$ cat config.mk
export PLATFORM = asap7
export DESIGN_NAME = ncl_dr_adder_stage_flat
export DESIGN_NICKNAME = d
export VERILOG_FILES = /design/src/rtl/ncl_dr_adder_stage_if.sv /design/src/rtl/ncl_dr_adder_stage.sv /design/src/flat_wrapper.sv
export SDC_FILE = /design/constraint.sdc
export NUM_CORES = 1
export LEC_CHECK = 0
export BUFFER_PORTS_ARGS = -buffer_cell BUFx2_ASAP7_75t_R
export CAP_MARGIN = 20
export CORE_ASPECT_RATIO = 1.4
export CORE_MARGIN = 1.2
export CORE_UTILIZATION = 40
export CORNER = TC
export CTS_BUF_LIST = BUFx4_ASAP7_75t_R
export CTS_CLUSTER_DIAMETER = 30
export DETAILED_ROUTE_END_ITERATION = 8
export PLACE_DENSITY = 0.76
export SYNTH_ARGS = -nofsm -noshare
export SYNTH_HDL_FRONTEND = slang
export SYNTH_SLANG_ARGS = --single-unit
$ cat constraint.sdc
# times in ps, capacitances in fF
create_clock -name clk -period 360 [get_ports clk]
set_input_delay 18 -clock clk [delete_from_list [all_inputs] [get_ports clk]]
set_output_delay 18 -clock clk [all_outputs]
set_load 10 [all_outputs]
$ cat src/rtl/ncl_dr_adder_stage_if.sv
// Dual-rail operand/result bundle with its completion handshake.
// master drives operands and ack_in; slave (the adder stage) drives results.
interface ncl_dr_adder_stage_if #(
  parameter int WIDTH = 4,
  parameter int CNT_W = 8
);
  logic [2*WIDTH-1:0] a;
  logic [2*WIDTH-1:0] b;
  logic [1:0]         cin;
  logic               sub;
  logic               ack_in;
  logic [2*WIDTH-1:0] sum;
  logic [1:0]         cout;
  logic               ack_out;
  logic               err;
  logic [CNT_W-1:0]   wave_cnt;

  modport master (
    output a, b, cin, sub, ack_in,
    input  sum, cout, ack_out, err, wave_cnt
  );

  modport slave (
    input  a, b, cin, sub, ack_in,
    output sum, cout, ack_out, err, wave_cnt
  );
endinterface

$ cat src/rtl/ncl_dr_adder_stage.sv
// Clocked dual-rail ripple add/sub stage with DATA/NULL wavefront handshake; 1-cycle latency.
// Holds its wavefront until ack_in requests the next one and inputs are complete.
module ncl_dr_adder_stage #(
  parameter int WIDTH  = 4,
  parameter int SUB_EN = 1,
  parameter int CNT_W  = 8
) (
  input  logic                 clk,
  input  logic                 init_n,
  ncl_dr_adder_stage_if.slave  bus
);

  typedef enum logic {S_NULL = 1'b0, S_DATA = 1'b1} state_t;

  state_t             state;
  logic [2*WIDTH-1:0] sum_q;
  logic [1:0]         cout_q;
  logic               err_q;
  logic [CNT_W-1:0]   cnt_q;

  logic [WIDTH-1:0]   a_t;
  logic [WIDTH-1:0]   b_t;
  logic               in_data;
  logic               in_null;
  logic               illegal;
  logic               s;
  logic [WIDTH:0]     res;
  logic [2*WIDTH-1:0] sum_enc;

  // Completeness covers cin as well as every operand digit.
  always_comb begin
    a_t     = '0;
    b_t     = '0;
    in_data = ^bus.cin;
    illegal = &bus.cin;
    for (int i = 0; i < WIDTH; i++) begin
      a_t[i]  = bus.a[2*i+1];
      b_t[i]  = bus.b[2*i+1];
      in_data = in_data & (^bus.a[2*i +: 2]) & (^bus.b[2*i +: 2]);
      illegal = illegal | (&bus.a[2*i +: 2]) | (&bus.b[2*i +: 2]);
    end
  end

  assign in_null = ~(|bus.a | |bus.b | |bus.cin);
  assign s       = bus.sub & (SUB_EN != 0);
  assign res     = {1'b0, a_t} + {1'b0, b_t ^ {WIDTH{s}}} + {{WIDTH{1'b0}}, bus.cin[1] ^ s};

  always_comb begin
    sum_enc = '0;
    for (int i = 0; i < WIDTH; i++) begin
      sum_enc[2*i+1] = res[i];
      sum_enc[2*i]   = ~res[i];
    end
  end

  // Once err is set the whole stage freezes until init_n.
  always_ff @(posedge clk) begin
    if (!init_n) begin
      state  <= S_NULL;
      sum_q  <= '0;
      cout_q <= '0;
      err_q  <= 1'b0;
      cnt_q  <= '0;
    end else if (!err_q) begin
      if (illegal) begin
        err_q <= 1'b1;
      end else begin
        case (state)
          S_NULL: if (in_data && !bus.ack_in) begin
            state  <= S_DATA;
            sum_q  <= sum_enc;
            cout_q <= {res[WIDTH], ~res[WIDTH]};
            cnt_q  <= cnt_q + CNT_W'(1);
          end
          S_DATA: if (in_null && bus.ack_in) begin
            state  <= S_NULL;
            sum_q  <= '0;
            cout_q <= '0;
          end
        endcase
      end
    end
  end

  assign bus.sum      = sum_q;
  assign bus.cout     = cout_q;
  assign bus.ack_out  = (state == S_DATA);
  assign bus.err      = err_q;
  assign bus.wave_cnt = cnt_q;

endmodule

$ cat src/flat_wrapper.sv
// flat-port wrapper written by rule: the top's interface ports become plain ports
module ncl_dr_adder_stage_flat 
#(
  parameter int WIDTH  = 4,
  parameter int SUB_EN = 1,
  parameter int CNT_W  = 8
)
  (clk, init_n, bus_a, bus_b, bus_cin, bus_sub, bus_ack_in, bus_sum, bus_cout, bus_ack_out, bus_err, bus_wave_cnt);
  ncl_dr_adder_stage_if #(.WIDTH(WIDTH), .CNT_W(CNT_W)) bus_i ();
  input  logic clk;
  input  logic init_n;
  input wire logic [$bits(bus_i.a)-1:0] bus_a;
  input wire logic [$bits(bus_i.b)-1:0] bus_b;
  input wire logic [$bits(bus_i.cin)-1:0] bus_cin;
  input wire logic [$bits(bus_i.sub)-1:0] bus_sub;
  input wire logic [$bits(bus_i.ack_in)-1:0] bus_ack_in;
  output wire logic [$bits(bus_i.sum)-1:0] bus_sum;
  output wire logic [$bits(bus_i.cout)-1:0] bus_cout;
  output wire logic [$bits(bus_i.ack_out)-1:0] bus_ack_out;
  output wire logic [$bits(bus_i.err)-1:0] bus_err;
  output wire logic [$bits(bus_i.wave_cnt)-1:0] bus_wave_cnt;
  assign bus_i.a = bus_a;
  assign bus_i.b = bus_b;
  assign bus_i.cin = bus_cin;
  assign bus_i.sub = bus_sub;
  assign bus_i.ack_in = bus_ack_in;
  assign bus_sum = bus_i.sum;
  assign bus_cout = bus_i.cout;
  assign bus_ack_out = bus_i.ack_out;
  assign bus_err = bus_i.err;
  assign bus_wave_cnt = bus_i.wave_cnt;
  ncl_dr_adder_stage #(.WIDTH(WIDTH), .SUB_EN(SUB_EN), .CNT_W(CNT_W)) u_core (.clk(clk), .init_n(init_n), .bus(bus_i));
endmodule
Word level (Yosys, flattened, before mapping)
Cells that the tools add are included.
Widths: inputs -> output; s select.
{"block": "op_classes", "bitwise": 29, "magnitude_cmp": 0, "n_shift": 0, "n_reduce_logical": 27, "add_sub_neg": 3, "eq_ne": 2, "mul": 0, "mux": 11, "n_div": 0}
{"op": "$reduce_and 2->1", "count": 10}
{"op": "$reduce_xor 2->1", "count": 9}
{"op": "$mux 8", "count": 2}
{"op": "$pmux 8 s2", "count": 1}
{"op": "$reduce_or 8->1", "count": 2}
{"op": "$or 1x1->1", "count": 10}
{"op": "$not 1->1", "count": 9}
{"op": "$add 8x1->8 const B", "count": 1}
{"op": "$and 1x1->1", "count": 8}
{"op": "$reduce_and 4->1", "count": 2}
{"op": "$add 4x4->5", "count": 1}
{"op": "$add 5x1->5", "count": 1}
{"op": "$mux 1", "count": 4}
{"op": "$mux 2", "count": 2}
{"op": "$pmux 2 s2", "count": 1}
{"op": "$xor 4x4->4", "count": 1}
{"op": "$logic_and 1x1->1", "count": 2}
{"op": "$ne 2x1->1 const B", "count": 1}
{"op": "$ne 2x2->1 const B", "count": 1}
{"op": "$pmux 1 s2", "count": 1}
{"op": "$reduce_or 2->1", "count": 1}
{"op": "$logic_not 1->1", "count": 1}
{"op": "$xor 1x1->1", "count": 1}
{"block": "totals", "ff_bits": 20, "latch_bits": 0, "mem_count": 0, "out_inout_bits": 20, "mem_bits_ro": 0, "ramBits": 0, "word_cells": 77}

Longest topological paths before layout
Gate-level depths: netlist of the first run.
{"block": "logic_depth", "word_depth": 12, "mapped_depth": 9, "depth_no_buf": 8}

Least setup slack after synthesis of the first run
No wires, ideal clock.
{"block": "synth_timing", "path_kind": "input port to flip-flop", "start": "input bus_sub", "end": "register u_core.sum_q[7] (netlist: u_core.bus.sum[7])", "arrival_time_ps": 279.1, "cell_stages": 9, "path_slack_ps": 60.3, "cell_sequence": "BUFx2 -> XNOR2x2 -> FAx1 -> NOR2x1 -> MAJx2 -> NOR2x1 -> FAx1 -> INVx1 -> AO32x1"}
{"block": "synth_between", "elab_chain_cells": 5}
{"element": "start, declared", "line_no": "flat_wrapper.sv:15", "source": "input wire logic [$bits(bus_i.sub)-1:0] bus_sub;"}
{"element": "$xor 4x4->4", "line_no": "ncl_dr_adder_stage.sv:46", "source": "assign res = {1'b0, a_t} + {1'b0, b_t ^ {WIDTH{s}}} + {{WIDTH{1'b0}}, bus.cin[1] ^ s};"}
{"element": "$add 4x4->5", "line_no": "ncl_dr_adder_stage.sv:46"}
{"element": "$add 5x1->5 *", "line_no": "ncl_dr_adder_stage.sv:46"}
{"element": "$mux 8 *", "line_no": "ncl_dr_adder_stage.sv:69", "source": "S_NULL: if (in_data && !bus.ack_in) begin"}
{"element": "$pmux 8 s2 *", "line_no": "ncl_dr_adder_stage.sv:68", "source": "case (state)"}
{"element": "end signal, assigned", "line_no": "ncl_dr_adder_stage.sv:71", "source": "sum_q <= sum_enc;"}
{"element": "end, declared", "line_no": "ncl_dr_adder_stage.sv:16", "source": "logic [2*WIDTH-1:0] sum_q;"}
Every way passes the cells marked *; elsewhere a longest branch is shown, timed or not. The select of a mux whose other input is x is not followed.
A chain may end at the register's enable or synchronous reset.

Worst setup path after layout of the first run
Ends and elaborated chain as after synthesis.

==> impl_results.md, run 1 <==
* Syn Nets at around 170
* Hold-fix buffers at CTS at 0
* Actual slew at the worst max-slew pin at 84.04 ps
* Worst hold path type: input pin to register
* GR M4 Demand/Resource at ~2.5%
* Area Growth Syn to Fin at 26.12%
* Max-cap viol count at 0
* Port Buffers at just over 40
* Post-CTS resize count at 0
* Mapped Avg Cell Area at 0.1248 µm²
* Initial Utilization at a little over two fifths
* Worst-path clk slew at about 22 ps
* Drt drc at 0
* IO Pins at 42
* 1st-pass router iterations at 4
* Flip-flop and latch area at 5.832 µm²
* Fill cells at 245
* PwrDens at 5944 nW/µm²
* GRT Total Usage at 5.663%
* Arrival time worst endpoint at 294 ps
* Max-Slew Margin vs Limit at 73.74%
* DRT antenna net count at 0
* Clock Skew at 2.764 ps
* Post-synthesis async set-or-reset flop share at 0%
* Most common cell in the netlist: INVx1
* Chip width at 8.065 µm
* Crit-path max FO at 7
* Tcrit/Tclk final at between 70% and 80%
* M3 Use GR at 11.70%
* Worst-skew pair later-pin latency at 52 ps
* Height of the die at 10.33 µm
* Post-place instance area at 22.29 µm²
* Minimum clock period at roughly 250 ps
* Critical path cell sequence: BUFx2 > XNOR2x2 > FAx1 > NOR2x1 > MAJx2 > NOR2x1 > FAx1 > INVx1 > AO32x1
* Yosys top cell by area: DFFHQNx1
* Crit end category: register
* Critical path type: input pin to register
* Final setup vio count at 0
* # clock sinks at 20
* WL/cell at 1.564 µm
* Clock buffer depth at 2
* First-pass GRT wire length at ~620 µm
* Worst vdd ir at just over 3 mV
* CTS Buf Count at 3
* Max Transition Viols Final at 0
* RePlAce Congestion at 0.4799
* Initial DRC Count at 37
* Seq/Total Area, Yosys at 32.44%
* Syn. warnings at 1
* Setup crit start kind: input pin
* Final hold vios at 0
* Data required, critical path at 400 ps
* Top cell type's share of synthesized area at between 30% and 40%
* Post-Syn Instances at 144
* Post-CTS setup buffer count at 0
* Diodes inserted at 0
* Vias/cell at 5.938
* Pwr Total at 0.1348 mW
* Largest cells by area after synthesis: DFFHQNx1, INVx1, AO32x1
* CP peak stage delay at 50 ps
* Multi-input logic area at ~10 µm²
* Setup TNS at 0 ps
* CTS tree: built
* Largest net degree at the start of global routing at 26
* Status: complete, no violations
* RSZ-0062 raised after global routing: false
* Post-synth design cell area at 17.98 µm²
* Rows at 28
* Seq cells post-synth at 20
* H-Tree Depth at 1
* CP max-delay cell: FAx1
* Vias in the first global route at 1410
* Grt peak-use layer: M3
* Final HPWL DP at slightly above 300 µm
* Netlist cell types at 27
* Top cells by count, synth: INVx1, DFFHQNx1, AO32x1
* Root Buffer: BUFx4
* Ys flop type: DFFHQNx1
* Area of the die at 83.32 µm²
* Layout cell share with drive strength beyond 1 at 38.38%
* Total grt overflow at 0
* Final Instance Area at 22.67 µm²
* M2 Use GR at 10.77%
* Peak Freq at 3940 MHz
* Layout Nets at 211
* Final WL at 377 µm
* Core Region at 42.46 µm²
* Leak pwr at 18.55 nW
* DR vias at 1431
report_power, final:
| group | leakage [nW] | internal [mW] | switching, mW |
|---|---|---|---|
| registers | 4.38 | 0.0655 | 0.0000871 |
| clock network | 0.435 | 0.0163 | 0.0214 |
| logic | 13.7 | 0.0148 | 0.0166 |
layout by cell type, fill, tap and decap left out, types with 4 or more instances in the layout:
| cell | n |
|---|---|
| BUFx2 | 41 |
| INVx1 | 31 |
| DFFHQNx1 | 20 |
| AO32x1 | 10 |
| OR4x1 | 9 |
| NOR2x1 | 7 |
| AO21x1 | 6 |
| OR3x1 | 6 |
| AND2x2 | 6 |
| XNOR2x2 | 5 |
| AO22x1 | 4 |
| OAI22x1 | 4 |
| AND3x1 | 4 |
| AND5x1 | 4 |
worst paths after layout:
kind	slack [ps]	cells after the start	endpoint	from
max	106	9	u_core.bus.sum[7]$_SDFFE_PN0P_	bus_sub
min	11	2	u_core.bus.wave_cnt[5]$_SDFFE_PN0P_	init_n
max reg2reg	109	5	u_core.bus.sum[3]$_SDFFE_PN0P_	u_core.bus.ack_out$_SDFFE_PN0P_
min reg2reg	67	2	u_core.bus.sum[0]$_SDFFE_PN0P_	u_core.bus.sum[0]$_SDFFE_PN0P_
final cells by class:
cell class | instances | share of cell area (%)
Inverter | 31 | 5.981
Timing Repair Buffer | 41 | 13.18
Multi-Input combinational cell | 89 | 46.24
Sequential cell | 20 | 25.72
Clock buffer | 3 | 1.350
Tap cell | 56 | 7.203
Clock inverter | 1 | 0.3215
stage by stage:
| stage | util (%) | worst slack (ps) | std cells | hold slack, ps |
|---|---|---|---|---|
| 3_5_place_dp | 52.51 | 45.84 | 237 | 67.26 |
| 2_1_floorplan | - | 60.34 | 144 | 41.86 |
| 5_1_grt | 53.40 | 94.35 | 241 | 13.48 |
| 6_report | 53.40 | 106.2 | 241 | 10.61 |
| 3_3_place_gp | 52.51 | 51.52 | 237 | 66.85 |
| 4_1_cts | 53.40 | 107.2 | 241 | 9.880 |
layer usage:
metal / vias to the layer above / wire length, µm
M1: 590 / -
M2: 741 / 128
M3: 73 / 196
M4: 27 / 32
M5: 0 / 19
M6: 0 / 0
M7: - / 0
logic make-up (layout without fill, tap and decap cells):
group,Yosys count,count (layout),share of synthesized area [%]
AOI/OAI and AO/OA,34,34,24.25
xor gates and xnor gates,8,8,7.137
DFF,20,20,32.44
buffers and inverters,35,76,9.246
and+or+nand+nor,43,43,22.79
adders and majority gates,4,4,4.136
worst max-delay path: cells and delay by family:
kind / cells / cell delay [ps]
adders and majority gates: 3 / 130
xor gates and xnor gates: 1 / 44
buffers and inverters: 2 / 40
and+or+nand+nor: 2 / 36
AOI/OAI and AO/OA: 1 / 24
sequential cells by signal, indices dropped and copies added, names as in the netlist:
register and flops:
u_core.bus.wave_cnt 8, u_core.bus.ack_out 1, u_core.bus.cout 2, u_core.bus.sum 8
u_core.bus.err 1
No activity file was read; power rests on OpenSTA's default activity.
==> run 2, diff against run 1 <==
==> constraint.sdc (replaced) <==
# times in ps, capacitances in fF
create_clock -name clk -period 265 [get_ports clk]
set_input_delay 13.25 -clock clk [delete_from_list [all_inputs] [get_ports clk]]
set_output_delay 13.25 -clock clk [all_outputs]
set_load 10 [all_outputs]
==> run 2 against run 1 <==
  * Total power is 36% higher
  * Count of clock-buffer cells in the layout stayed put
  * Via count is 4.4% higher
  * Worst setup slack worse by 73 ps
  * Die area stayed put
  * Hold slack worse by 2.7 ps
  * Utilization is 2.7 points higher
  * Critical path depth is 4 lower
  * Sequential cell count stayed put
  * Critical endpoint is now u_core.bus.wave_cnt[7]$_SDFFE_PN0P_
  * Largest cell class unchanged
==> impl_results.md, run 2 (same netlist as run 1, synthesis figures left out) <==
* RSZ-0062 raised after global routing: false
* Switch share at 26.96% (-1.3 points)
* RePlAce Congestion at 0.4923 (+2.6%)
* Clock Skew at 2.570 ps (-0.1934 ps)
* Chip width at 8.065 µm (unchanged)
* Max-Slew Margin vs Limit at 80.94% (+7.2 points)
* Final Instance Area at 23.82 µm² (+5.1%)
* Worst r2r src: u_core.bus.wave_cnt[2]$_SDFFE_PN0P_
* Rows at 28 (unchanged)
* Post-CTS setup buffer count at 0 (unchanged)
* First-pass GRT wire length at 618 µm (-0.16%)
* CTS tree: built
* Height of the die at 10.33 µm (unchanged)
* P_sw at 0.04937 mW (+30%)
* Final hold vios at 0 (unchanged)
* Drt drc at 0 (unchanged)
* Final WL at 376 µm (-0.27%)
* Final HPWL DP at 317.8 µm (+2.4%)
* Clock buffer depth at 2 (unchanged)
* IO Pins at 42 (unchanged)
* Power Internal at 0.1338 mW (+38%)
* Commonest cells after routing, fill and taps aside: BUFx2, INVx1, DFFHQNx1
* Hold Slack at 7.884 ps (-2.731 ps)
* Diodes inserted at 0 (unchanged)
* Max Transition Viols Final at 0 (unchanged)
* Status: complete, no violations
* Area of the die at 83.32 µm² (unchanged)
* Pwr Total at 0.1832 mW (+36%)
* Setup crit start kind: register
* Actual slew at the worst max-slew pin at 60.99 ps (-23.05 ps)
* Sequential Power Share at 48.8% (about the same)
* Initial Utilization at 42.34% (unchanged)
* Final WS setup at 32.85 ps (-73.32 ps)
* Max-cap viol count at 0 (unchanged)
* Vias in the first global route at 1505 (+6.7%)
* Largest net degree at the start of global routing at 16 (-38%)
* Layout cell share with drive strength beyond 1 at 42.93% (+4.6 points)
* Fill cells at 220 (-10%)
* DP Worst Slack at -22.03 ps (-67.87 ps)
* Leak pwr at 20.30 nW (+9.4%)
* Peak Freq at 4308 MHz
* Layout Nets at 225 (+6.6%)
* Worst Hold End: u_core.bus.sum[6]$_SDFFE_PN0P_
* GRT Total Usage at 5.541% (-0.12 points)
* Data required, critical path at 307 ps (-93 ps)
* Crit end category: register
* Port Buffers at 41 (unchanged)
* Area Growth Syn to Fin at 32.52%
* Root Buffer: BUFx4
* WL/cell at 1.480 µm (-5.4%)
* Worst reg2reg endpoint: u_core.bus.wave_cnt[7]$_SDFFE_PN0P_
* Worst hold path type: input pin to register
* Critical path type: register to register
* # clock sinks at 20 (unchanged)
* Placed cell count at 250 (+5.5%)
* Worst r2r path cells at 5 (unchanged)
* Post-place instance area at 23.44 µm² (+5.2%)
* Core Region at 42.46 µm² (unchanged)
* Worst-skew pair later-pin latency at 51 ps (about the same)
* Worst vdd ir at 4.511 mV (+48%)
* H-Tree Depth at 1 (unchanged)
* Worst-path clk slew at 21 ps (about the same)
* PwrDens at 7688 nW/µm² (+29%)
* Non-filler cells in the finished layout at 254 (+5.4%)
* DRT antenna net count at 0 (unchanged)
* 1st-pass router iterations at 2 (-2)
* Vias/cell at 5.882 (-0.94%)
* Total grt overflow at 0 (unchanged)
* Minimum clock period at 232.1 ps
* Clock power frac at 25.2% (-2.8 points)
* CTS Buf Count at 3 (unchanged)
* R2R Setup Slk at 33 ps (-76 ps)
* Worst Min Path Start: bus_a[7]
* Initial DRC Count at 18 (-51%)
* Arrival time worst endpoint at 274 ps (-20 ps)
* Combinational Power Share at 26.1% (+2.8 points)
* Crit-path max FO at 4 (-3)
* Tcrit/Tclk final at 87.60%
* Hold path depth at 3 (+1)
* DR vias at 1494 (+4.4%)
* Leading cell type in the layout, fill and taps excluded: BUFx2
* Final setup vio count at 0 (unchanged)
==> run 2: power by group through the flow <==
| stage | logic, mW | clock network, mW | registers [mW] |
|---|---|---|---|
| 3_3_place_gp | 0.0474 | 0 | 0.0930 |
| 6_report | 0.0477 | 0.0461 | 0.0893 |
| 5_1_grt | 0.0502 | 0.0492 | 0.0892 |
| 3_5_place_dp | 0.0475 | 0 | 0.0930 |
| 2_1_floorplan | 0.0316 | 0 | 0.0930 |
| 4_1_cts | 0.0478 | 0.0466 | 0.0893 |
==> run 2: layout make-up <==
cell class | instances | area, µm² | area share, %
inverters | 31 | 1.371 | 5.753
multi-input cells | 89 | 10.48 | 44.00
clock buffers | 3 | 0.3062 | 1.285
flip-flops and latches | 20 | 5.832 | 24.48
repair buffers | 55 | 4.199 | 17.63
well taps | 56 | 1.633 | 6.854
==> run 2: worst max path at each step <==
| stage | from | to | slack, ps | depth (start not counted) |
|---|---|---|---|---|
| 2_1_floorplan | bus_sub | u_core.bus.sum[7]$_SDFFE_PN0P_ | -17 | 9 |
| 3_3_place_gp | bus_sub | u_core.bus.sum[7]$_SDFFE_PN0P_ | -20 | 10 |
| 3_5_place_dp | bus_sub | u_core.bus.sum[7]$_SDFFE_PN0P_ | -22 | 10 |
| 4_1_cts | u_core.bus.wave_cnt[2]$_SDFFE_PN0P_ | u_core.bus.wave_cnt[7]$_SDFFE_PN0P_ | 34 | 5 |
| 5_1_grt | bus_sub | u_core.bus.sum[7]$_SDFFE_PN0P_ | 27 | 10 |
| 6_report | u_core.bus.wave_cnt[2]$_SDFFE_PN0P_ | u_core.bus.wave_cnt[7]$_SDFFE_PN0P_ | 33 | 5 |
==> run 2: repair_timing <==
action | in CTS | in global routing
hold buffers | 1 | 0
resized for setup | 0 | 0
hold endpoints to repair | 1 | 0
==> run 2: worst max-delay path: stages (launching register included) <==
cell      delay (ps)
DFFHQNx1          63
OR4x1             55
OR4x1             46
INVx1             13
AO31x2            22
AND3x1            24
==> run 2: through the flow <==
stage	utilization, %	setup TNS [ps]
after floorplan	-	-24.77
after global placement	55.22	-28.80
after detailed placement	55.22	-32.04
after CTS	56.11	0
after global routing	56.11	0
final	56.11	0
==> run 2: routing by layer <==
layer,routed length [µm],track usage [%]
M6,0,0
M7,0,0
M4,34,3.052
M2,132,10.38
M5,14,1.557
M3,195,11.77
